## config.mk

```make
export PLATFORM = asap7
export DESIGN_NAME = keypad_digit_entry
export DESIGN_NICKNAME = d
export VERILOG_FILES = /design/src/rtl/keypad_digit_entry.sv
export SDC_FILE = /design/constraint.sdc
export NUM_CORES = 1
export LEC_CHECK = 0
export BUFFER_PORTS_ARGS = -buffer_cell BUFx2_ASAP7_75t_R
export CELL_PAD_IN_SITES_DETAIL_PLACEMENT = 0
export CELL_PAD_IN_SITES_GLOBAL_PLACEMENT = 2
export CORE_AREA = 1 1 15 15.2
export CORNER = WC
export DETAILED_ROUTE_END_ITERATION = 12
export DIE_AREA = 0 0 16 16.2
export PLACE_DENSITY = 0.89
export SLEW_MARGIN = 20
export SYNTH_ARGS = -nofsm -noshare
export SYNTH_HDL_FRONTEND = slang
export SYNTH_SLANG_ARGS = --single-unit
```

## constraint.sdc

```tcl
# times in ps, capacitances in fF
create_clock -name CLOCK_50 -period 690 [get_ports CLOCK_50]
set_clock_uncertainty 10 [all_clocks]
set_input_delay 69 -clock CLOCK_50 [delete_from_list [all_inputs] [get_ports CLOCK_50]]
set_output_delay 69 -clock CLOCK_50 [all_outputs]
set_load 2 [all_outputs]
```

## src/rtl/keypad_digit_entry.sv

```systemverilog
// Keypad scanner with debounce, digit entry register and 7-seg drive.
// Scans a 4x4 active-low matrix; accepted keys edit a NUM_DIGITS nibble register.
module keypad_digit_entry #(
  parameter int unsigned TICK_DIV       = 500000,
  parameter int unsigned DEBOUNCE_TICKS = 3,
  parameter int unsigned NUM_DIGITS     = 4,
  parameter bit          HEX_MODE       = 1'b0,
  parameter logic [3:0]  CODE_BS        = 4'hE,
  parameter logic [3:0]  CODE_CLR       = 4'hF
) (
  input  logic                    CLOCK_50,
  input  logic                    RESET_N,
  input  logic [3:0]              ROW,
  output logic [3:0]              COL,
  output logic                    key_valid,
  output logic [3:0]              key_code,
  output logic [4*NUM_DIGITS-1:0] value,
  output logic [3:0]              digits,
  output logic                    full,
  output logic [7*NUM_DIGITS-1:0] HEX
);

  localparam int unsigned TW = (TICK_DIV > 2) ? $clog2(TICK_DIV) : 1;
  localparam int unsigned CW = $clog2(DEBOUNCE_TICKS + 1);
  localparam int unsigned VW = 4 * NUM_DIGITS;
  localparam int unsigned HW = 7 * NUM_DIGITS;

  typedef enum logic [1:0] {
    SCAN,
    DEBOUNCE,
    HELD,
    RELEASE
  } state_e;

  logic [3:0]    row_s1_q;
  logic [3:0]    row_s2_q;
  logic [TW-1:0] tick_cnt_q;
  logic          tick;

  state_e        state_q;
  logic [3:0]    col_q;
  logic [1:0]    col_idx_q;
  logic [3:0]    cand_q;
  logic [CW-1:0] cnt_q;
  logic [CW-1:0] cnt_inc;
  logic          key_valid_q;
  logic [3:0]    key_code_q;

  logic          row_idle;
  logic          row_one;
  logic [1:0]    row_idx;

  logic [VW-1:0] value_q;
  logic [VW-1:0] value_d;
  logic [3:0]    digits_q;
  logic [3:0]    digits_d;
  logic          full_q;
  logic          is_digit;
  logic [HW-1:0] hex_q;
  logic [HW-1:0] hex_d;

  always_ff @(posedge CLOCK_50 or negedge RESET_N) begin
    if (!RESET_N) begin
      row_s1_q <= 4'hF;
      row_s2_q <= 4'hF;
    end else begin
      row_s1_q <= ROW;
      row_s2_q <= row_s1_q;
    end
  end

  assign tick = (tick_cnt_q == TW'(TICK_DIV - 1));

  always_ff @(posedge CLOCK_50 or negedge RESET_N) begin
    if (!RESET_N) begin
      tick_cnt_q <= '0;
    end else if (tick) begin
      tick_cnt_q <= '0;
    end else begin
      tick_cnt_q <= tick_cnt_q + TW'(1);
    end
  end

  // Only a single low row is a real key; multi-row patterns are ghosts.
  always_comb begin
    row_idle = (row_s2_q == 4'hF);
    row_one  = 1'b1;
    row_idx  = 2'd0;
    case (row_s2_q)
      4'b1110: row_idx = 2'd0;
      4'b1101: row_idx = 2'd1;
      4'b1011: row_idx = 2'd2;
      4'b0111: row_idx = 2'd3;
      default: row_one = 1'b0;
    endcase
  end

  assign cnt_inc = cnt_q + CW'(1);

  always_ff @(posedge CLOCK_50 or negedge RESET_N) begin
    if (!RESET_N) begin
      state_q     <= SCAN;
      col_q       <= 4'b1110;
      col_idx_q   <= 2'd0;
      cand_q      <= 4'h0;
      cnt_q       <= '0;
      key_valid_q <= 1'b0;
      key_code_q  <= 4'h0;
    end else begin
      key_valid_q <= 1'b0;
      if (tick) begin
        unique case (state_q)
          SCAN: begin
            if (row_one) begin
              cand_q <= {row_idx, col_idx_q};
              cnt_q  <= CW'(1);
              if (DEBOUNCE_TICKS == 1) begin
                key_code_q  <= {row_idx, col_idx_q};
                key_valid_q <= 1'b1;
                state_q     <= HELD;
              end else begin
                state_q <= DEBOUNCE;
              end
            end else begin
              col_q     <= {col_q[2:0], col_q[3]};
              col_idx_q <= col_idx_q + 2'd1;
            end
          end
          DEBOUNCE: begin
            if (row_one && row_idx == cand_q[3:2]) begin
              cnt_q <= cnt_inc;
              if (cnt_inc == CW'(DEBOUNCE_TICKS)) begin
                key_code_q  <= cand_q;
                key_valid_q <= 1'b1;
                state_q     <= HELD;
              end
            end else begin
              state_q   <= SCAN;
              col_q     <= {col_q[2:0], col_q[3]};
              col_idx_q <= col_idx_q + 2'd1;
            end
          end
          HELD: begin
            if (row_idle) begin
              cnt_q <= CW'(1);
              if (DEBOUNCE_TICKS == 1) begin
                state_q   <= SCAN;
                col_q     <= {col_q[2:0], col_q[3]};
                col_idx_q <= col_idx_q + 2'd1;
              end else begin
                state_q <= RELEASE;
              end
            end
          end
          RELEASE: begin
            if (row_idle) begin
              cnt_q <= cnt_inc;
              if (cnt_inc == CW'(DEBOUNCE_TICKS)) begin
                state_q   <= SCAN;
                col_q     <= {col_q[2:0], col_q[3]};
                col_idx_q <= col_idx_q + 2'd1;
              end
            end else begin
              state_q <= HELD;
            end
          end
          default: state_q <= SCAN;
        endcase
      end
    end
  end

  always_comb begin
    is_digit = HEX_MODE ? 1'b1 : (key_code_q <= 4'd9);
    value_d  = value_q;
    digits_d = digits_q;
    if (key_valid_q) begin
      if (key_code_q == CODE_CLR) begin
        value_d  = '0;
        digits_d = 4'd0;
      end else if (key_code_q == CODE_BS) begin
        if (digits_q != 4'd0) begin
          value_d  = value_q >> 4;
          digits_d = digits_q - 4'd1;
        end
      end else if (is_digit && !full_q) begin
        value_d  = (value_q << 4) | VW'(key_code_q);
        digits_d = digits_q + 4'd1;
      end
    end
  end

  function automatic logic [6:0] seg7(input logic [3:0] n);
    logic [6:0] s;
    case (n)
      4'h0: s = 7'h3F;
      4'h1: s = 7'h06;
      4'h2: s = 7'h5B;
      4'h3: s = 7'h4F;
      4'h4: s = 7'h66;
      4'h5: s = 7'h6D;
      4'h6: s = 7'h7D;
      4'h7: s = 7'h07;
      4'h8: s = 7'h7F;
      4'h9: s = 7'h6F;
      4'hA: s = 7'h77;
      4'hB: s = 7'h7C;
      4'hC: s = 7'h39;
      4'hD: s = 7'h5E;
      4'hE: s = 7'h79;
      default: s = 7'h71;
    endcase
    return ~s;
  endfunction

  always_comb begin
    hex_d = '1;
    for (int k = 0; k < int'(NUM_DIGITS); k++) begin
      if (4'(k) < digits_q) begin
        hex_d[7*k +: 7] = seg7(value_q[4*k +: 4]);
      end
    end
  end

  always_ff @(posedge CLOCK_50 or negedge RESET_N) begin
    if (!RESET_N) begin
      value_q  <= '0;
      digits_q <= 4'd0;
      full_q   <= 1'b0;
      hex_q    <= '1;
    end else begin
      value_q  <= value_d;
      digits_q <= digits_d;
      full_q   <= (digits_d == 4'(NUM_DIGITS));
      hex_q    <= hex_d;
    end
  end

  assign COL       = col_q;
  assign key_valid = key_valid_q;
  assign key_code  = key_code_q;
  assign value     = value_q;
  assign digits    = digits_q;
  assign full      = full_q;
  assign HEX       = hex_q;

endmodule
```

# --- After elaboration in Yosys (flattened, before gate mapping) ---
# Memories as Yosys holds them, arrays and structs flattened.
# Cells that the tools add are included.
# W data, S select, Z words.
totals:
  mem_count: 4
  mem_bits_ro: 448
  wordCells: 116
  out_inout_bits: 58
  inputBits: 6
  register_bits: 95
classes:
  reduce_logical: 14
  eq_ne: 24
  order_cmp: 5
  mux: 45
  bitwise_logic: 5
  n_addsub: 5
memory_table:
  columns: ["name", "depth", "width", "rd", "rd_ports_with_merged_regs", "write_ports", "line_no", "text"]
  rows:
  - ["(name not given)", 16, 7, 1, 0, 0, "195", "case (n)"]
  - ["(name not given)", 16, 7, 1, 0, 0, "195", null]
  - ["(name not given)", 16, 7, 1, 0, 0, "195", null]
  - ["(name not given)", 16, 7, 1, 0, 0, "195", null]
ops:
  columns: ["operator", "count"]
  rows:
  - ["$mux W16", 4]
  - ["$mux W7", 8]
  - ["$mux W4", 9]
  - ["$not A7 Y7", 4]
  - ["$mux W2", 13]
  - ["$eq A4 B4 Y1 const B", 6]
  - ["$add A19 B1 Y19 const B", 1]
  - ["$eq A19 B19 Y1 const B", 1]
  - ["$mux W19", 1]
  - ["$or A16 B4 Y16", 1]
  - ["$pmux W2 S4", 2]
  - ["$ne A2 B2 Y1 const B", 7]
  - ["$pmux W2 S3", 2]
  - ["$pmux W4 S3", 1]
  - ["$reduce_and A5 Y1", 2]
  - ["$eq A4 B3 Y1 const B", 2]
  - ["$lt A1 B4 Y1 const A", 2]
  - ["$lt A2 B4 Y1 const A", 2]
  - ["$eq A2 B2 Y1 const B", 3]
  - ["$ne A3 B3 Y1 const B", 2]
  - ["$reduce_and A3 Y1", 2]
  - ["$reduce_and A6 Y1", 1]
  - ["$reduce_bool A3 Y1", 2]
  - ["$mux W1", 5]
  - ["13 further kinds", 15]

# --- Longest topological paths before layout ---
# Gate-level depths: netlist of the first run.
logic_depth:
  depth_word: 7
  depth_mapped: 8
  ltp_nobuf: 6

# --- Least setup slack after synthesis of the first run ---
# Ideal clock, no wire load.
synth_path:
  kind: "flip-flop to flip-flop"
  startpoint: "reg tick_cnt_q[0]"
  endpoint: "reg tick_cnt_q[17]"
  setup_ps: 34.3
  path_stages_with_launch: 7
  slack_ps: 94.9
  arrival_ps: 550.8
  t_required_ps: 645.7
  path_cell_list: "DFFASRHQNx1 -> OR5x2 -> OR4x2 -> OR5x2 -> OR4x1 -> XNOR2x2 -> AND2x2"
synth_via:
  elab_chain_cells: 2
synth_lines:
  columns: ["element", "line_no", "text"]
  rows:
  - ["start, declared", "37", "logic [TW-1:0] tick_cnt_q;"]
  - ["start signal, assigned", "80", "tick_cnt_q <= tick_cnt_q + TW'(1);"]
  - ["$add A19 B1 Y19 or $eq A19 B19 Y1 (tied branches)", "80, 72", null]
  - ["$mux W19 (*)", "77", "end else if (tick) begin"]
# Every way passes the cells marked *; elsewhere a longest branch is shown, timed or not.
# A chain may end at the register's enable or synchronous reset.

# --- Final worst setup path of the first run ---
# Same ends and word-level chain as after synthesis.

==> results.ini, run 1 <==
[status]
outcome = finished clean

[critical_path]
cp_max_fo = 6
critPathKind = flip-flop to flip-flop
worst-endpoint-required_ps = 747
critical_path_arrival_ps = 677
endpoint_kind = flip-flop
startpoint_type = flip-flop

[yosys]
async_flop_share_pct = 100
synth_flop_cell = DFFASRHQNx1
avgSynthCellArea_sq_um = 0.144
synth_largest_area_cell = DFFASRHQNx1
synth.most_common_cell = DFFASRHQNx1
synthCells = 532
synth_top_cells_by_count = DFFASRHQNx1 (95), INVx1 (86), AO21x1 (37)
synth_seq_cells = 95
syn_area_sq_um = 76.8
netlist-cell-type-count = 35
yosys_warnings = 1
yosysTopAreaCellShare_pct = 46.9
seq_area_frac_synth_pct = 46.9
synthTopCellsByArea = DFFASRHQNx1 (47%), INVx1 (4.9%), AO21x1 (4.2%)

[global_route]
grt_pass1_vias = 4900
grt-ovfl-total = 0
grt_max_degree = 48
grt_pass1_wl_um = 2340
track_usage_pct = 6.87

[sta]
fmax_ghz = 1.61
relSlewSlack_pct = 35.8
min_period_over_period_pct = 89.9
tightest_slew_ps = 206
rsz0062_at_grt = false
setup_viol = 0
period_minus_slack_ps = 620
hold_violations = 0
slew_violations = 0
tns_ps = 0

[clocking]
clock_sinks = 95
clock_latency_ps = 95
cts_buffer_depth = 2
tritoncts = done
numCtsBuffers = 9
root_buffer = BUFx4
clk_pin_slew_ps = 38
ctsResizeCount = 0
htree_levels = 3

[final_layout]
nets = 692
drive_gt1_share_pct = 25.2
fin_area_sq_um = 89.1
antenna_cells = 0
area_growth_pct = 16.1
n_fill_cell = 982

[power_and_ir_drop]
p_leak_nw = 1030
power_density_nw_per_um2 = 1840
peakVddDrop_mv = 0.886

[floorplan]
core_area_sq_um = 196
start_util_pct = 39.2
die-area_sq_um = 259
ioPinCount = 64
die_w_um = 16
row_count = 52
die_y_um = 16.2

[placement]
dp_hpwl_um = 1090
portBuffers = 63
place_area_sq_um = 86.9
place.gp.congestion = 0.542

[detailed_routing]
vias = 5249
vias_per_cell = 6.61
ant_nets = 0
first_pass_iters = 4
wl_per_cell_um = 1.81
drt_iter0_markers = 195
wl_um = 1440
drcViolationCount = 0

[job]
cap_viol_max_count = 0

[min_path]
hp-class = primary input to flip-flop

-- per-stage QoR --
stage,hold WS (ps),cells,power (W),util [%],setup slack [ps]
after floorplan,16.2,626,0.0000940,-,94.9
after global placement,57.7,770,0.0000975,44.4,82.2
after detailed placement,58.7,770,0.0000976,44.4,76.6
after CTS,6.40,794,0.000165,45.6,69.7
after global routing,2.10,794,0.000171,45.6,60.5
final,12.0,794,0.000164,45.6,69.9
-- power breakdown --
| group | internal, W | switching, W |
|---|---|---|
| Combinational | 0.00000237 | 0.00000679 |
| Sequential | 0.0000848 | 0.000000684 |
| Clock | 0.0000285 | 0.0000400 |
-- worst max-delay path: stages, from the launching register on --
cell,delay (ps)
DFFASRHQNx1,123
OR5x2,110
OR4x2,86
OR5x2,102
OR4x1,81
XNOR2x2,51
AND2x2,28
-- cell families after synthesis --
family | Yosys count | share of synthesized area (%)
simple gates | 161 | 19.4
compound gates | 135 | 20.8
buf+inv | 114 | 7.56
flops | 95 | 46.9
xor+xnor | 22 | 4.60
fa+ha+maj | 4 | 0.684
other cells | 1 | 0.0570
-- repair_timing --
action,in CTS,in global routing
endpoints found under the hold margin,16,0
hold buffers,9,0
endpoints found under the setup margin,0,0
setup buffers,0,0
-- final timing paths --
check	from	endpoint	slack, ps	cells past startpoint
worst max-delay path	tick_cnt_q[0]	tick_cnt_q[17]	70	6
worst min-delay path	ROW[3]	row_s1_q[3]	12	3
worst max register to register	tick_cnt_q[0]	tick_cnt_q[17]	70	6
worst min register to register	row_s1_q[1]	row_s2_q[1]	58	1
max in group asynchronous	RESET_N	COL[3]	442	3
min in group asynchronous	RESET_N	value[6]	20	2
-- flip-flops by register name (all words and copies together) (netlist names), 4 cells and up --
register,count
HEX,28
cand_q,4
tick_cnt_q,19
row_s1_q,4
value,16
row_s2_q,4
digits,4
COL,4
key_code,4
-- area by class of cell --
class | instances | area (sq um) | share of cell area, %
sequential | 95 | 36.0 | 40.4
clock buffer | 12 | 1.34 | 1.50
inverter | 86 | 3.76 | 4.22
tap | 104 | 3.03 | 3.40
multi-input combinational | 322 | 34.9 | 39.2
clock inverter | 3 | 0.219 | 0.245
timing repair buffer | 77 | 5.70 | 6.40
tie | 95 | 4.16 | 4.66
-- cell usage in the layout (no fill, tap or decap), types with 2 or more instances in the layout --
cell / synthesis / layout
TIEHIx1: 1 / 95
OR2x2: 6 / 6
DFFASRHQNx1: 95 / 95
MAJx2: 4 / 4
BUFx4: 0 / 10
BUFx2: 28 / 75
AND2x2: 26 / 26
OA211x2: 10 / 10
XNOR2x2: 9 / 9
AND3x1: 30 / 30
OA21x2: 8 / 8
AND5x1: 5 / 5
NAND2x1: 19 / 19
AND4x1: 10 / 10
AOI21x1: 26 / 26
BUFx8: 0 / 2
INVx3: 0 / 3
XOR2x2: 13 / 13
NAND3x1: 2 / 2
AO221x1: 12 / 12
NOR2x1: 19 / 19
OAI21x1: 23 / 23
OR4x1: 7 / 7
OR3x1: 31 / 31
AOI221x1: 10 / 10
AO21x1: 37 / 37
OR5x2: 2 / 2
INVx1: 86 / 86
AO32x1: 4 / 4
-- per-layer routing --
metal | wire (um) | GRT usage [%] | vias up
M4 | 104 | 1.84 | 40
M3 | 770 | 15.0 | 270
M1 | - | - | 2025
M2 | 528 | 14.5 | 2914
M6 | 0 | 0 | 0
M5 | 34 | 2.00 | 0
M7 | 0 | 0 | -
Note: power is estimated with default switching activity, not from simulation.
==> run 2: changes to the inputs <==
Settings changed: ABC_AREA set to 1, ABC_CLOCK_PERIOD_IN_PS set to 690, CORE_AREA 1 1 15 15.2 to 1 1 15.6 15.8, DIE_AREA 0 0 16 16.2 to 0 0 16.6 16.8, PLACE_DENSITY 0.89 to 0.9.
==> results.ini, run 2 <==
[sta]
slew_violations = 0  ; unchanged
relSlewSlack_pct = 29.2  ; -6.5 points
fmax_ghz = 1.81  ; +12%
hold_violations = 0  ; unchanged
min_period_over_period_pct = 80.0  ; -9.8 points
rsz0062_at_grt = false
setup_viol = 0  ; unchanged
period_minus_slack_ps = 552  ; -67.9 ps
tightest_slew_ps = 226  ; +20.9 ps
tns_ps = 0  ; unchanged
worst_slack_ps = 138  ; +67.9 ps

[critical_path]
worst-endpoint-required_ps = 749  ; +2 ps
crit_slowest_cell = DFFASRHQNx1
path_common_cell = NAND2x2
critPathKind = flip-flop to flip-flop
r2r_slack_ps = 138  ; +68 ps
critical_path_arrival_ps = 611  ; -66 ps
cp_max_fo = 32  ; +26
path_cells = NAND2x2 > INVx3 > NAND2x2 > INVx2 > AO221x2 > NAND2x1 > OA21x2
endpoint_kind = flip-flop
startpoint_type = flip-flop
cp_slowest_stage_delay_ps = 149  ; +26 ps

[yosys]
yosys_warnings = 1  ; unchanged
yosys.area_share.simple_pct = 26.3  ; +6.9 points
yosysTopAreaCellShare_pct = 43.0  ; -3.9 points
syn_area_sq_um = 83.7  ; +9.0%
synth_compound_area_share_pct = 18.2  ; -2.7 points
avgSynthCellArea_sq_um = 0.137  ; -4.9%
synth.most_common_cell = INVx1
synth_comb_area_leader = simple AND/OR/NAND/NOR gates
synth_top_cells_by_count = INVx1 (102), DFFASRHQNx1 (95), NAND2x1 (64)
netlist-cell-type-count = 36  ; +2.9%
synthCells = 610  ; +15%
async_flop_share_pct = 100  ; unchanged
synthTopCellsByArea = DFFASRHQNx1 (43%), NAND2x1 (6.7%), NOR2x1 (6.4%)
synth_xor_area_share_pct = 3.26  ; -1.3 points
seq_area_frac_synth_pct = 43.0  ; -3.9 points
synth_flop_cell = DFFASRHQNx1
synth_largest_area_cell = DFFASRHQNx1
synth_fa_ha_area_share_pct = 0  ; -0.68 points
synth_seq_cells = 95  ; unchanged

[final_layout]
fin_area_sq_um = 95.3  ; +6.9%
largest_reg_flops = 28  ; unchanged
final_cell_mix = INVx1 (102), DFFASRHQNx1 (95), TIEHIx1 (95)
area_growth_pct = 13.8
nets = 773  ; +12%
drive_gt1_share_pct = 25.6  ; +0.40 points
multi_input_area_sq_um = 39.9  ; +14%
regArea_sq_um = 36.0  ; unchanged
final_common_cell = INVx1
antenna_cells = 0  ; unchanged
n_fill_cell = 1086  ; +11%

[detailed_routing]
ant_nets = 0  ; unchanged
vias = 5499  ; +4.8%
vias_per_cell = 6.27  ; -5.2%
drt_iter0_markers = 115  ; -41%
drcViolationCount = 0  ; unchanged
wl_per_cell_um = 1.75  ; -3.5%
first_pass_iters = 4  ; unchanged
wl_um = 1530  ; +6.6%

[placement]
place.gp.congestion = 0.541  ; -0.18%
dp_hpwl_um = 1210  ; +12%
place_ws_ps = 146  ; +69.3 ps
portBuffers = 63  ; unchanged
place_area_sq_um = 93.2  ; +7.3%

[floorplan]
die-area_sq_um = 279  ; +7.6%
ioPinCount = 64  ; unchanged
row_count = 54  ; +3.8%
die_w_um = 16.6  ; +3.8%
start_util_pct = 39.5  ; +0.26 points
die_y_um = 16.8  ; +3.7%
core_area_sq_um = 212  ; +8.3%

[power_and_ir_drop]
power_density_nw_per_um2 = 1710  ; -7.2%
power.total_w = 0.000163  ; -0.82%
p_leak_nw = 1090  ; +5.6%
peakVddDrop_mv = 0.714  ; -19%

[global_route]
grt_max_degree = 52  ; +8.3%
grt_pass1_vias = 5103  ; +4.1%
grt_pass1_wl_um = 2490  ; +6.2%
track_usage_pct = 6.83  ; -0.040 points
grt-ovfl-total = 0  ; unchanged

[clocking]
numCtsBuffers = 9  ; unchanged
tritoncts = done
clock_latency_ps = 97  ; about the same
root_buffer = BUFx4
post_cts.repair.setup_buffers = 0  ; unchanged
clk_pin_slew_ps = 42  ; +4 ps
htree_levels = 3  ; unchanged
ctsResizeCount = 0  ; unchanged
clock_sinks = 95  ; unchanged
cts_buffer_depth = 2  ; unchanged

[min_path]
hp-class = primary input to flip-flop

[status]
outcome = finished clean

[job]
cap_viol_max_count = 0  ; unchanged

## run 2: path summary, 6_finish.rpt
| check | endpoint | cells after the start | startpoint |
|---|---|---|---|
| worst max-delay path | value[7] | 7 | digits[3] |
| worst min-delay path | row_s1_q[2] | 3 | ROW[2] |
| worst max register to register | value[7] | 7 | digits[3] |
| worst min register to register | row_s2_q[3] | 1 | row_s1_q[3] |
| max in group asynchronous | value[2] | 3 | RESET_N |
| min in group asynchronous | value[7] | 2 | RESET_N |
## run 2: cell families after synthesis
kind of cell    Yosys count
flops                    95
xor+xnor                 17
other cells               1
buf+inv                 135
compound gates          143
simple gates            219
## run 2: final cells by class
cell class                 count  area share (%)
multi-input combinational    379            41.9
sequential                    95            37.8
timing repair buffer          74            5.74
inverter                     113            5.40
tie                           95            4.36
tap                          108            3.31
clock buffer                  10            1.18
clock inverter                 3           0.260
## run 2: metal layers
layer,global-route usage [%],wire (um),vias to the layer above
M4,1.84,105,43
M2,14.9,584,3087
M6,0,0,0
M7,0,0,-
M3,14.5,805,214
M1,-,-,2155
M5,1.98,36,0
## run 2: metrics by stage
stage | hold WS (ps) | instances | utilization [%]
final | 9.09 | 877 | 45.0
after global routing | 0.190 | 877 | 45.0
after CTS | 4.27 | 877 | 45.0
after detailed placement | 58.4 | 855 | 44.0
after global placement | 60.0 | 855 | 44.0
after floorplan | 16.2 | 704 | -
## run 2: report_power, final
group	internal [W]	switching, W	leakage, nW	total [W]
combinational	0.00000256	0.00000818	851	0.0000116
sequential	0.0000847	0.000000546	216	0.0000855
clock	0.0000249	0.0000408	23.0	0.0000657
total	0.000112	0.0000495	1090	0.000163
## run 2: repair_timing
item	4_1_cts	5_1_grt
setup endpoints to repair	0	0
hold endpoints to repair	29	0
hold buffers	9	0
## run 2: critical path: cells and delay by family, from the launching register on
family,cells,cell delay [ps]
compound gates,2,172
flops,1,149
simple gates,3,130
buf+inv,2,57
